==> config.mk <==
export PLATFORM = asap7
export DESIGN_NAME = mem_access_stage
export DESIGN_NICKNAME = d
export VERILOG_FILES = /design/src/rtl/mem_pkg.sv /design/src/rtl/mem_lane_align.sv /design/src/rtl/mem_access_stage.sv
export SDC_FILE = /design/constraint.sdc
export NUM_CORES = 1
export LEC_CHECK = 0
export CORE_ASPECT_RATIO = 0.5
export CORE_MARGIN = 2
export CORE_UTILIZATION = 56
export CORNER = TC
export DETAILED_ROUTE_END_ITERATION = 8
export DONT_BUFFER_PORTS = 1
export MAX_ROUTING_LAYER = M5
export PLACE_DENSITY = 0.78
export SLEW_MARGIN = 10
export SYNTH_ARGS = -nofsm -noshare
export SYNTH_HDL_FRONTEND = slang
export SYNTH_SLANG_ARGS = --single-unit
==> constraint.sdc <==
# times in ps, capacitances in fF
create_clock -name CLK -period 780 [get_ports CLK]
set_input_delay 39 -clock CLK [delete_from_list [all_inputs] [get_ports CLK]]
set_output_delay 39 -clock CLK [all_outputs]
set_load 2 [all_outputs]
==> src/rtl/mem_pkg.sv <==
// Shared encodings for the MEM stage: access sizes, FSM states and the alignment rule.
package mem_pkg;

  localparam logic [1:0] SZ_BYTE = 2'b00;
  localparam logic [1:0] SZ_HALF = 2'b01;
  localparam logic [1:0] SZ_WORD = 2'b10;

  typedef enum logic [1:0] {
    IDLE     = 2'd0,
    BUSY     = 2'd1,
    DONE     = 2'd2,
    DONE_ERR = 2'd3
  } state_e;

  // Size 2'b11 falls through to the word rule.
  function automatic logic is_misaligned(input logic [1:0] size, input logic [1:0] off);
    if (size == SZ_BYTE) return 1'b0;
    if (size == SZ_HALF) return off[0];
    return off != 2'b00;
  endfunction

endpackage

==> src/rtl/mem_lane_align.sv <==
// Little-endian lane steering: byte enables, replicated store data and extended load data.
module mem_lane_align
  import mem_pkg::*;
(
  input  logic [1:0]  size,
  input  logic        sign_ext,
  input  logic [1:0]  off,
  input  logic [31:0] store_data,
  input  logic [31:0] load_word,
  output logic [3:0]  be,
  output logic [31:0] store_lanes,
  output logic [31:0] load_data
);

  logic [7:0]  byte_lane [4];
  logic [15:0] half_lane [2];
  logic [7:0]  byte_sel;
  logic [15:0] half_sel;

  generate
    for (genvar gi = 0; gi < 4; gi++) begin : g_byte
      assign byte_lane[gi] = load_word[gi*8 +: 8];
    end
    for (genvar gi = 0; gi < 2; gi++) begin : g_half
      assign half_lane[gi] = load_word[gi*16 +: 16];
    end
  endgenerate

  assign byte_sel = byte_lane[off];
  assign half_sel = half_lane[off[1]];

  always_comb begin
    be          = 4'b1111;
    store_lanes = store_data;
    load_data   = load_word;
    case (size)
      SZ_BYTE: begin
        be          = 4'b0001 << off;
        store_lanes = {4{store_data[7:0]}};
        load_data   = {{24{sign_ext & byte_sel[7]}}, byte_sel};
      end
      SZ_HALF: begin
        be          = 4'b0011 << off;
        store_lanes = {2{store_data[15:0]}};
        load_data   = {{16{sign_ext & half_sel[15]}}, half_sel};
      end
      default: ;
    endcase
  end

endmodule

==> src/rtl/mem_access_stage.sv <==
// MIPS MEM stage: runs one load/store at a time over a req/ack data port,
// stalling upstream until the access completes and presenting a bubble meanwhile.
module mem_access_stage
  import mem_pkg::*;
#(
  parameter int TIMEOUT_CYC = 255,
  parameter int CNT_W       = 8
) (
  input  logic        CLK,
  input  logic        RESET,
  input  logic        RegWriteM,
  input  logic        MemtoRegM,
  input  logic        MemReadM,
  input  logic        MemWriteM,
  input  logic [1:0]  MemSizeM,
  input  logic        MemSignedM,
  input  logic [31:0] ALUOutM,
  input  logic [31:0] WriteDataM,
  input  logic [4:0]  WriteRegM,
  output logic        RegWriteOut,
  output logic        MemtoRegOut,
  output logic [31:0] ALUOutOut,
  output logic [31:0] DATA,
  output logic [4:0]  WriteRegOut,
  output logic        StallM,
  output logic        AlignErr,
  output logic        BusErr,
  output logic        mem_req,
  output logic        mem_we,
  output logic [31:0] mem_addr,
  output logic [3:0]  mem_be,
  output logic [31:0] mem_wdata,
  input  logic [31:0] mem_rdata,
  input  logic        mem_ack
);

  localparam logic [CNT_W-1:0] TIMEOUT_VAL = CNT_W'(TIMEOUT_CYC);

  state_e state_reg, state_next;

  logic [31:0]      addr_reg, wdata_reg, load_reg;
  logic [3:0]       be_reg;
  logic [1:0]       size_reg;
  logic             we_reg, signed_reg, regwrite_reg, memtoreg_reg;
  logic [4:0]       writereg_reg;
  logic [CNT_W-1:0] cnt_reg;

  logic        access, misaligned, start;
  logic        stall, align_err, bus_err, req;
  logic        rw_out, m2r_out;
  logic [31:0] alu_out, data_out;
  logic [4:0]  wr_out;

  logic        in_idle;
  logic [1:0]  size_sel, off_sel;
  logic        signed_sel;
  logic [3:0]  lane_be;
  logic [31:0] lane_wdata, lane_load;

  assign access     = MemReadM | MemWriteM;
  assign misaligned = is_misaligned(MemSizeM, ALUOutM[1:0]);

  // One aligner serves the store path from the live inputs in IDLE and
  // the load path from the latched controls once the access is in flight.
  assign in_idle    = (state_reg == IDLE);
  assign size_sel   = in_idle ? MemSizeM      : size_reg;
  assign off_sel    = in_idle ? ALUOutM[1:0]  : addr_reg[1:0];
  assign signed_sel = in_idle ? MemSignedM    : signed_reg;

  mem_lane_align u_align (
    .size        (size_sel),
    .sign_ext    (signed_sel),
    .off         (off_sel),
    .store_data  (WriteDataM),
    .load_word   (mem_rdata),
    .be          (lane_be),
    .store_lanes (lane_wdata),
    .load_data   (lane_load)
  );

  always_ff @(posedge CLK or posedge RESET) begin
    if (RESET) state_reg <= IDLE;
    else       state_reg <= state_next;
  end

  always_comb begin
    state_next = state_reg;
    start      = 1'b0;
    stall      = 1'b0;
    align_err  = 1'b0;
    bus_err    = 1'b0;
    req        = 1'b0;
    rw_out     = 1'b0;
    m2r_out    = 1'b0;
    alu_out    = '0;
    data_out   = '0;
    wr_out     = '0;
    case (state_reg)
      IDLE: begin
        if (!access) begin
          rw_out  = RegWriteM;
          m2r_out = MemtoRegM;
          alu_out = ALUOutM;
          wr_out  = WriteRegM;
        end else if (misaligned) begin
          align_err = 1'b1;
        end else begin
          stall      = 1'b1;
          start      = 1'b1;
          state_next = BUSY;
        end
      end
      BUSY: begin
        req   = 1'b1;
        stall = 1'b1;
        if (mem_ack) begin
          state_next = DONE;
        end else if ((TIMEOUT_CYC != 0) && (cnt_reg == TIMEOUT_VAL)) begin
          bus_err    = 1'b1;
          state_next = DONE_ERR;
        end
      end
      DONE, DONE_ERR: begin
        rw_out     = (state_reg == DONE) ? regwrite_reg : 1'b0;
        m2r_out    = memtoreg_reg;
        alu_out    = addr_reg;
        wr_out     = writereg_reg;
        data_out   = load_reg;
        state_next = IDLE;
      end
      default: state_next = IDLE;
    endcase
  end

  always_ff @(posedge CLK or posedge RESET) begin
    if (RESET) begin
      addr_reg     <= '0;
      wdata_reg    <= '0;
      load_reg     <= '0;
      be_reg       <= '0;
      size_reg     <= '0;
      we_reg       <= 1'b0;
      signed_reg   <= 1'b0;
      regwrite_reg <= 1'b0;
      memtoreg_reg <= 1'b0;
      writereg_reg <= '0;
      cnt_reg      <= '0;
    end else if (start) begin
      addr_reg     <= ALUOutM;
      wdata_reg    <= lane_wdata;
      be_reg       <= lane_be;
      size_reg     <= MemSizeM;
      we_reg       <= MemWriteM;
      signed_reg   <= MemSignedM;
      regwrite_reg <= RegWriteM;
      memtoreg_reg <= MemtoRegM;
      writereg_reg <= WriteRegM;
      load_reg     <= '0;
      cnt_reg      <= '0;
    end else if (state_reg == BUSY) begin
      if (mem_ack) load_reg <= we_reg ? 32'd0 : lane_load;
      else         cnt_reg  <= cnt_reg + 1'b1;
    end
  end

  // Reset forces every output low combinationally so mem_req drops at once.
  assign RegWriteOut = rw_out & ~RESET;
  assign MemtoRegOut = m2r_out & ~RESET;
  assign ALUOutOut   = RESET ? 32'd0 : alu_out;
  assign DATA        = RESET ? 32'd0 : data_out;
  assign WriteRegOut = RESET ? 5'd0 : wr_out;
  assign StallM      = stall & ~RESET;
  assign AlignErr    = align_err & ~RESET;
  assign BusErr      = bus_err & ~RESET;
  assign mem_req     = req & ~RESET;
  assign mem_we      = mem_req & we_reg;
  assign mem_addr    = mem_req ? {addr_reg[31:2], 2'b00} : 32'd0;
  assign mem_be      = mem_req ? be_reg : 4'd0;
  assign mem_wdata   = mem_req ? wdata_reg : 32'd0;

endmodule
==> results of run 1 <==
## how the worst max path moves through the flow
stage | startpoint | endpoint | cells past startpoint
2_1_floorplan | RESET | ALUOutOut[26] | 4
3_3_place_gp | state_reg[1] | mem_we | 4
3_5_place_dp | state_reg[1] | mem_wdata[26] | 4
4_1_cts | state_reg[1] | mem_we | 4
5_1_grt | state_reg[1] | mem_wdata[10] | 4
6_report | state_reg[1] | mem_wdata[23] | 4
## layout by cell type (no fill, tap or decap)
cell type      n
OR3x1         45
AO22x1         9
AOI21x1        4
OAI22x1        1
BUFx3          4
OA211x2        2
OAI21x1        1
AO221x1       26
NOR2x1        74
NAND2x1       49
AND2x4         1
AO22x2         1
XOR2x2         3
BUFx4          1
AO222x2        7
OA22x2         1
BUFx8          4
BUFx2        208
INVx3          3
BUFx10        20
AO21x1        56
AOI211x1       2
AO21x2         1
OR5x1          3
NAND2x2        2
OR2x2          5
OR4x1          4
BUFx6f         2
AO32x1        62
INVx1         80
TIELOx1        2
AND4x1         1
DFFASRHQNx1  121
AND3x1        30
AND2x2        57
OA21x2        88
INVx4          2
TIEHIx1      121
OR4x2          1
## critical path, stage by stage (launching register included)
cell and delay [ps]:
DFFASRHQNx1 83, INVx1 128, OR3x1 125, BUFx6f 61
NOR2x1 48
## stage by stage
step,cell area [um^2],std cells
global route,132,1174
global placement,111,937
CTS,130,1158
detailed placement,111,937
floorplan,114,936
finish,132,1174
## power by group through the flow
stage / Combinational [mW] / Clock, mW / Sequential, mW
after global placement: 0.347 / 0 / 0.327
after floorplan: 0.334 / 0 / 0.321
after detailed placement: 0.352 / 0 / 0.328
final: 0.395 / 0.208 / 0.327
after global routing: 0.410 / 0.215 / 0.330
after CTS: 0.386 / 0.209 / 0.325
## cells in the mapped netlist (2+ instances only)
library cell / instances
INVx1: 81
OR4x1: 4
AO22x1: 9
AND2x2: 57
DFFASRHQNx1: 121
OA211x2: 2
AO221x1: 26
OR5x1: 3
AO21x1: 56
AOI211x1: 2
BUFx3: 2
AOI21x1: 4
BUFx2: 70
XOR2x2: 3
BUFx6f: 3
OR2x2: 5
NAND2x2: 2
OR3x1: 45
NAND2x1: 49
AND3x1: 30
AO32x1: 62
NOR2x1: 74
OA21x2: 88
AO222x2: 7
## final cells by class
type | count | area [um^2] | area share
Clock buffer | 27 | 5.03 | 0.0382
Tap cell | 70 | 2.04 | 0.0155
Clock inverter | 4 | 0.306 | 0.00233
Multi-Input combinational cell | 536 | 53.7 | 0.408
Tie cell | 123 | 5.38 | 0.0409
Sequential cell | 121 | 45.9 | 0.349
Inverter | 81 | 3.59 | 0.0273
Timing Repair Buffer | 212 | 15.7 | 0.119
## layer usage
layer	global-route usage	up-vias
M1	-	3298
M2	0.253	4888
M3	0.222	1289
M4	0.0564	218
M5	0.0464	0
M6	-	0
M7	-	-
## cell families (layout without fill, tap and decap cells)
logic type,Yosys count,count (layout)
compound gates,261,261
simple gates,272,272
xor+xnor,3,3
flops,121,121
buf+inv,156,324
other cells,2,123
## repair_timing
action | in CTS | in global routing
hold buffers | 190 | 16
endpoints found under the hold margin | 158 | 15
setup buffers | 0 | 0
gates resized for setup | 0 | 0
==> run_results.csv, run 1 <==
group,metric,value,unit
logic_synthesis,syn_inst,815,
logic_synthesis,synth_simple_gate_area_share,0.222,
route,drt_iter0_drc,532,
power_and_ir_drop,switchingPower,0.343,mW
layout,fillers,861,
floorplan,ios,255,
sta,hold_viol,0,
power_and_ir_drop,power,0.930,mW
route,top_layer,"M5",
logic_synthesis,synth-xor-area-share,0.00442,
setup_path,r2r_end,"be_reg[1]",
logic_synthesis,ys_ff_latch,121,
route,drt_wl_total,3.39,mm
logic_synthesis,ys_warn_count,1,
power_and_ir_drop,p_per_area,7070,nW/um^2
setup_path,start_kind,"flop",
route,via_per_inst,8.26,
setup_path,cp-end-kind,"primary output",
logic_synthesis,synth_area_leaders,"DFFASRHQNx1 42%, OA21x2 8.2%, AO32x1 6.6%",
outcome,outcome,"completed",
sta,setup_violations,0,
clocking,tritoncts,"done",
route,wl_m3,1.52,mm
sta,fin_worst_skew,4.84,ps
sta,holdWs,2.85,ps
power_and_ir_drop,p_seq_frac,0.351,
logic_synthesis,synthFlopType,"DFFASRHQNx1",
layout,final_nets,1203,
layout,final_util,0.708,
layout,antennaDiodeCount,0,
sta,relSlewSlack,0.132,
floorplan,start_util,0.586,
placed_design,dp_hpwl,2.21,mm
power_and_ir_drop,swShare,0.369,
sta,max_slew.worst_pin.slew,278,ps
setup_path,regToRegSetupSlack,244,ps
grt,overflow,0,
setup_path,rr_worst_depth,7,
layout,drive_gt1_frac,0.374,
min_path,hold_depth,3,
logic_synthesis,synth.avg_cell_area,0.134,um^2
grt,grt_max_degree,115,
clocking,h-tree-depth,4,
power_and_ir_drop,cell_internal_pwr,0.587,mW
power_and_ir_drop,power.leakage,94.8,nW
floorplan,die_w,23.7,um
floorplan,core-area,186,um^2
clocking,cts.clk_slew.worst_paths,15,ps
placed_design,io_buffers,0,
sta,setup_slack,155,ps
route,wl_m2,950,um
grt,grt_pass1_vias,8368,
grt,grt_usage,0.153,
setup_path,crit_type,"reg -> out",
clocking,cts.path.max_buffers,2,
clocking,clockRootBuffer,"BUFx4",
floorplan,rows,35,
logic_synthesis,synthAdderAreaFrac,0,
placed_design,dpl_worst_slack,273,ps
logic_synthesis,ys_types,34,
setup_path,critical_path_arrival,586,ps
clocking,cts-buffers-inserted,17,
floorplan,die-height,13.9,um
route,antenna_left,0,
setup_path,critPathMaxFanout,51,
logic_synthesis,synthArstFlopShare,1.00,
sta,rsz0062_at_grt,"no",
placed_design,gp_congestion,0.618,
route,vias,9693,
clocking,cts_sinks,121,
grt,grt_pass1_wl,4.89,mm
layout,syn2layout_area_growth,20.8,%
power_and_ir_drop,peakVddDrop,2.59,mV
route,dr.pass1.iters,4,
min_path,min_path_type,"in -> reg",
setup_path,required,741,ps
sta,fin_crit_sh,0.802,
logic_synthesis,synth_largest_area_cell,"DFFASRHQNx1",
logic_synthesis,synth_top_area_frac,0.421,
power_and_ir_drop,p_clk_frac,0.224,
route,drt-wirelength-per-cell,2.88,um
route,drc,0,
setup_path,worstReg2RegStart,"state_reg[0]",
sta,finalCriticalPeriod,625,ps
min_path,hp-start,"WriteDataM[12]",
sta,fmaxAchievable,1600,MHz
power_and_ir_drop,power_frac_comb,0.425,
logic_synthesis,synth.cell_area,109,um^2
sta,slew_violations,0,
logic_synthesis,synth_comb_area_leader,"compound AO/OA/AOI/OAI gates",
logic_synthesis,synth_compound_area_frac,0.267,
logic_synthesis,seq_area_frac_synth,0.421,
clocking,clk_latency,82,ps
floorplan,dieArea,329,um^2
sta,fin_setup_tns,0,ps
min_path,holdPathEnd,"wdata_reg[12]",
flow_run,maxCapViolCount,0,
route,m4_length,671,um
(Power assumes the default switching activity.)
==> run 2: changes to the inputs <==
--- a/config.mk
+++ b/config.mk
@@ -5,6 +5,7 @@
 export SDC_FILE = /design/constraint.sdc
 export NUM_CORES = 1
 export LEC_CHECK = 0
+export ABC_AREA = 1
 export CORE_ASPECT_RATIO = 0.5
 export CORE_MARGIN = 2
 export CORE_UTILIZATION = 56
@@ -12,7 +13,7 @@
 export DETAILED_ROUTE_END_ITERATION = 8
 export DONT_BUFFER_PORTS = 1
 export MAX_ROUTING_LAYER = M5
-export PLACE_DENSITY = 0.78
+export PLACE_DENSITY = 0.81
 export SLEW_MARGIN = 10
 export SYNTH_ARGS = -nofsm -noshare
 export SYNTH_HDL_FRONTEND = slang
==> constraint.sdc (replaced) <==
# times in ps, capacitances in fF
create_clock -name CLK -period 550 [get_ports CLK]
set_input_delay 27.5 -clock CLK [delete_from_list [all_inputs] [get_ports CLK]]
set_output_delay 27.5 -clock CLK [all_outputs]
set_load 2 [all_outputs]
==> run_results.csv, run 2 <==
group,metric,value,unit
floorplan,die-height,14.1,um
route,drt-wirelength-per-cell,2.52,um
clocking,clk_latency,83,ps
sta,relSlewSlack,0.184,
sta,fin_worst_skew,5.03,ps
layout,finalInstanceArea,147,um^2
placed_design,gp_congestion,0.636,
grt,grt_usage,0.146,
layout,drive_gt1_frac,0.376,
route,wl_m3,1.66,mm
setup_path,rr_worst_depth,11,
setup_path,crit_start,"state_reg[1]",
power_and_ir_drop,power.leakage,109,nW
placed_design,dp_cells,1027,
setup_path,required,523,ps
layout,final_nets,1415,
logic_synthesis,synthAdderAreaFrac,0,
layout,fillers,757,
sta,fin_setup_tns,0,ps
placed_design,dp_hpwl,2.21,mm
logic_synthesis,ys_ff_latch,121,
sta,max_slew.worst_pin.slew,261,ps
clocking,cts.path.max_buffers,2,
sta,rsz0062_at_grt,"no",
logic_synthesis,netlist_top_cells_count,"121 x DFFASRHQNx1, 114 x INVx1, 90 x AND2x2",
floorplan,dieArea,339,um^2
route,dr.pass1.iters,4,
sta,hold_viol,0,
grt,grt_pass1_wl,4.87,mm
sta,setup_violations,0,
sta,finalCriticalPeriod,523,ps
setup_path,r2r_end,"load_reg[29]",
clocking,cts_sinks,121,
power_and_ir_drop,peakVddDrop,3.37,mV
min_path,holdPathEnd,"wdata_reg[25]",
logic_synthesis,synth-xor-area-share,0,
clocking,tritoncts,"done",
setup_path,crit_type,"reg -> out",
power_and_ir_drop,cell_internal_pwr,0.846,mW
power_and_ir_drop,p_per_area,9550,nW/um^2
route,drc,0,
logic_synthesis,ys_types,30,
min_path,min_path_type,"in -> reg",
layout,syn2layout_area_growth,29.4,%
route,drt_wl_total,3.50,mm
flow_run,maxCapViolCount,0,
floorplan,rows,36,
logic_synthesis,synthArstFlopShare,1.00,
floorplan,die_w,24.1,um
route,wl_m2,1.01,mm
clocking,h-tree-depth,4,
logic_synthesis,synth_largest_area_cell,"DFFASRHQNx1",
setup_path,cp-end-kind,"primary output",
power_and_ir_drop,swShare,0.397,
clocking,clockRootBuffer,"BUFx4",
logic_synthesis,synthFlopType,"DFFASRHQNx1",
grt,grt_max_degree,78,
route,via_per_inst,7.51,
layout,final_cell_count_no_fill,1387,
min_path,hold_depth,5,
setup_path,start_kind,"flop",
clocking,cts.clk_slew.worst_paths,14,ps
power_and_ir_drop,p_clk_frac,0.217,
grt,grt_pass1_vias,8648,
power_and_ir_drop,power,1.40,mW
logic_synthesis,synth_top_area_frac,0.405,
logic_synthesis,synth_compound_area_frac,0.254,
power_and_ir_drop,p_seq_frac,0.313,
logic_synthesis,synth_most_common_cell,"DFFASRHQNx1",
sta,fin_crit_sh,0.952,
setup_path,regToRegSetupSlack,53,ps
sta,fmaxAchievable,1910,MHz
floorplan,core-area,195,um^2
logic_synthesis,ys_warn_count,1,
logic_synthesis,syn_inst,883,
placed_design,io_buffers,0,
route,drt_iter0_drc,366,
logic_synthesis,seq_area_frac_synth,0.405,
logic_synthesis,synth.avg_cell_area,0.128,um^2
grt,overflow,0,
layout,antennaDiodeCount,0,
clocking,cts-buffers-inserted,17,
layout,most-common-layout-cells,"331 x BUFx2, 121 x DFFASRHQNx1, 121 x TIEHIx1",
route,m4_length,585,um
placed_design,place_area,117,um^2
setup_path,critical_path_arrival,496,ps
power_and_ir_drop,power_frac_comb,0.470,
sta,slew_violations,0,
route,vias,10417,
layout,layout_commonest_cell,"BUFx2",
outcome,outcome,"completed",
logic_synthesis,synth_simple_gate_area_share,0.248,
min_path,hp-start,"WriteDataM[25]",
logic_synthesis,synth_comb_area_leader,"compound AO/OA/AOI/OAI gates",
setup_path,critPathMaxFanout,40,
setup_path,worstReg2RegStart,"state_reg[1]",
logic_synthesis,synth_area_leaders,"DFFASRHQNx1 40%, AND2x2 6.9%, NOR2x1 6.8%",
floorplan,ios,255,
route,antenna_left,0,
power_and_ir_drop,switchingPower,0.556,mW
floorplan,start_util,0.582,
logic_synthesis,synth.cell_area,113,um^2
==> run 2: cell count changes in the layout (fill, tap and decap cells not counted), moves of 33 or more <==
cell and delta:
AND2x2 +33, OAI21x1 +58, OR3x1 -43, OA21x2 -72, BUFx2 +123, AOI21x1 +35
==> run 2: critical path, stage by stage, from the launching register on <==
cell	delay, ps
DFFASRHQNx1	96
NAND2x2	43
INVx4	19
BUFx3	40
NAND2x1	62
INVx2	53
BUFx3	52
OA21x2	34
==> run 2: worst max-delay path by stage <==
stage | end | cells past startpoint
finish | StallM | 7
global route | StallM | 7
CTS | StallM | 7
detailed placement | load_reg[30] | 10
global placement | load_reg[29] | 10
floorplan | AlignErr | 3
==> run 2: cells by family after synthesis <==
| logic type | after synthesis |
|---|---|
| AOI/OAI and AO/OA | 261 |
| buffers and inverters | 184 |
| DFF | 121 |
| other | 2 |
| and+or+nand+nor | 315 |
==> run 2: layout make-up <==
class	instances	area, um^2	area share
clock buffer	27	5.22	0.0356
tie	123	5.38	0.0367
sequential	121	45.9	0.313
inverter	117	5.28	0.0360
tap	72	2.10	0.0143
clock inverter	3	0.233	0.00159
multi-input combinational	576	56.9	0.388
timing repair buffer	348	25.7	0.175
==> run 2: what timing repair did <==
item	in CTS	in global routing
hold endpoints to repair	156	53
setup buffers	0	0
hold buffers	212	118
gates resized for setup	0	0
==> run 2: layer usage <==
layer	track usage	part of all wire
M2	0.236	0.29
M3	0.208	0.47
M4	0.0581	0.17
M5	0.0541	0.069
M6	-	0
M7	-	0
==> run 2: per-stage QoR <==
step,setup WS [ps],util,hold slack [ps]
5_1_grt,6.58,0.754,-1.13
2_1_floorplan,188,-,33.2
4_1_cts,27.9,0.709,-36.6
6_report,26.6,0.754,3.19
3_5_place_dp,91.1,0.602,34.5
3_3_place_gp,99.2,0.602,34.0
==> run 2: power by group through the flow <==
stage	sequential, mW	clock (mW)	combinational, mW
4_1_cts	0.435	0.304	0.604
3_3_place_gp	0.437	0	0.503
6_report	0.438	0.305	0.659
5_1_grt	0.442	0.314	0.685
2_1_floorplan	0.429	0	0.478
3_5_place_dp	0.438	0	0.511
==> run 3: changes to the inputs <==
==> constraint.sdc (replaced) <==
# times in ps, capacitances in fF
create_clock -name CLK -period 550 [get_ports CLK]
set_input_delay 55 -clock CLK [delete_from_list [all_inputs] [get_ports CLK]]
set_output_delay 55 -clock CLK [all_outputs]
set_load 2 [all_outputs]
==> run_results.csv, run 3 (synthesized netlist as in run 2, its figures left out) <==
group,metric,value,unit
outcome,outcome,"completed",
route,drt-wirelength-per-cell,2.62,um
clocking,cts_setup_buffers,0,
setup_path,cpPeakStageDelay,96,ps
setup_path,path_delay_family,"simple AND/OR/NAND/NOR gates",
placed_design,gp_congestion,0.646,
power_and_ir_drop,p_clk_frac,0.228,
setup_path,cp.depth,4,
floorplan,core-area,195,um^2
sta,holdWs,3.16,ps
setup_path,critPathSlowestCell,"DFFASRHQNx1",
clocking,clockRootBuffer,"BUFx4",
sta,fmaxAchievable,2000,MHz
floorplan,start_util,0.582,
grt,grt_pass1_vias,8394,
sta,fin_setup_tns,0,ps
setup_path,path_buf_inv,1,
layout,antennaDiodeCount,0,
route,drc,0,
layout,layout_commonest_cell,"BUFx2",
layout,drive_gt1_frac,0.273,
sta,rsz0062_at_grt,"no",
clocking,cts-buffers-inserted,17,
layout,most-common-layout-cells,"148 x BUFx2, 121 x DFFASRHQNx1, 121 x TIEHIx1",
clocking,cts.path.max_buffers,2,
route,via_per_inst,7.62,
sta,relSlewSlack,0.166,
setup_path,required,495,ps
sta,fin_crit_sh,0.911,
sta,finalCriticalPeriod,501,ps
min_path,min_path_type,"in -> reg",
setup_path,critical_path_arrival,446,ps
clocking,clk_latency,83,ps
power_and_ir_drop,power.leakage,92.9,nW
flow_run,maxCapViolCount,0,
power_and_ir_drop,power,1.29,mW
grt,overflow,0,
sta,fin_worst_skew,4.90,ps
layout,finalInstanceArea,133,um^2
power_and_ir_drop,power_frac_comb,0.434,
layout,final_nets,1228,
power_and_ir_drop,cell_internal_pwr,0.768,mW
placed_design,place_area,117,um^2
grt,grt_usage,0.142,
placed_design,dp_hpwl,2.21,mm
clocking,cts.clk_slew.worst_paths,15,ps
floorplan,die-height,14.1,um
route,antenna_left,0,
placed_design,dpl_worst_slack,77.3,ps
clocking,h-tree-depth,4,
sta,hold_viol,0,
sta,setup_violations,0,
clocking,cts_sinks,121,
setup_path,crit_type,"reg -> out",
power_and_ir_drop,p_seq_frac,0.339,
floorplan,dieArea,339,um^2
sta,slew_violations,0,
setup_path,cp-end-kind,"primary output",
layout,syn2layout_area_growth,17.3,%
setup_path,critPathMaxFanout,45,
route,drt_wl_total,3.15,mm
setup_path,start_kind,"flop",
grt,grt_max_degree,89,
route,vias,9161,
placed_design,io_buffers,0,
floorplan,ios,255,
floorplan,die_w,24.1,um
route,drt_iter0_drc,331,
floorplan,rows,36,
min_path,hold_depth,3,
setup_path,cp_cell_sequence,"NAND2x2, INVx4, AND3x1, AO32x1",
power_and_ir_drop,peakVddDrop,3.17,mV
power_and_ir_drop,switchingPower,0.520,mW
power_and_ir_drop,swShare,0.404,
setup_path,rr_worst_depth,11,
clocking,tritoncts,"done",
route,dr.pass1.iters,4,
grt,grt_pass1_wl,4.72,mm
power_and_ir_drop,p_per_area,9690,nW/um^2
sta,max_slew.worst_pin.slew,267,ps
sta,setup_slack,48.8,ps
run 3: cell count changes in the layout (fill, tap and decap cells not counted):
cell	before	now
BUFx2	331	148
BUFx10	23	20
BUFx3	16	15
BUFx8	2	3
INVx3	2	3
run 3: final cells by class:
type | instances | area (um^2)
fillers | 890 | 61.8
multi-input cells | 576 | 56.9
flip-flops and latches | 121 | 45.9
repair buffers | 161 | 12.1
tie cells | 123 | 5.38
inverters | 117 | 5.28
clock buffers | 28 | 5.00
well taps | 72 | 2.10
clock inverters | 4 | 0.306
run 3: tightest hold or removal path, stage by stage:
cell,delay [ps]
BUFx2,16
NOR2x1,17
AOI21x1,11
run 3: power groups by stage:
stage	Clock, mW	Sequential [mW]	Combinational [mW]
6_report	0.293	0.436	0.559
4_1_cts	0.295	0.435	0.551
3_3_place_gp	0	0.438	0.501
2_1_floorplan	0	0.429	0.478
3_5_place_dp	0	0.438	0.510
5_1_grt	0.304	0.440	0.584
run 3: metrics by stage:
stage	utilization	std cells
finish	0.683	1202
global route	0.683	1202
CTS	0.679	1192
detailed placement	0.602	1026
global placement	0.602	1026
floorplan	-	1004
run 3: repair_timing:
| item | 4_1_cts | 5_1_grt |
|---|---|---|
| resized for setup | 0 | 0 |
| hold endpoints to repair | 153 | 13 |
| hold buffers | 134 | 10 |
run 3: layer usage:
metal	track usage	vias up	share of wire	routed length [um]
M2	0.224	4904	0.31	987
M5	0.0535	0	0.086	270
M1	-	3246	-	-
M6	-	0	0	0
M4	0.0524	190	0.15	464
M7	-	-	0	0
M3	0.208	821	0.45	1430
run 3: final timing paths:
kind	start	end	slack, ps
worst max-delay path	state_reg[1]	ALUOutOut[18]	49
worst max register to register	state_reg[1]	load_reg[30]	65
worst min-delay path	MemSizeM[1]	size_reg[1]	3
max in group asynchronous	RESET	load_reg[12]	347
worst min register to register	be_reg[3]	be_reg[3]	60
min in group asynchronous	RESET	cnt_reg[7]	14
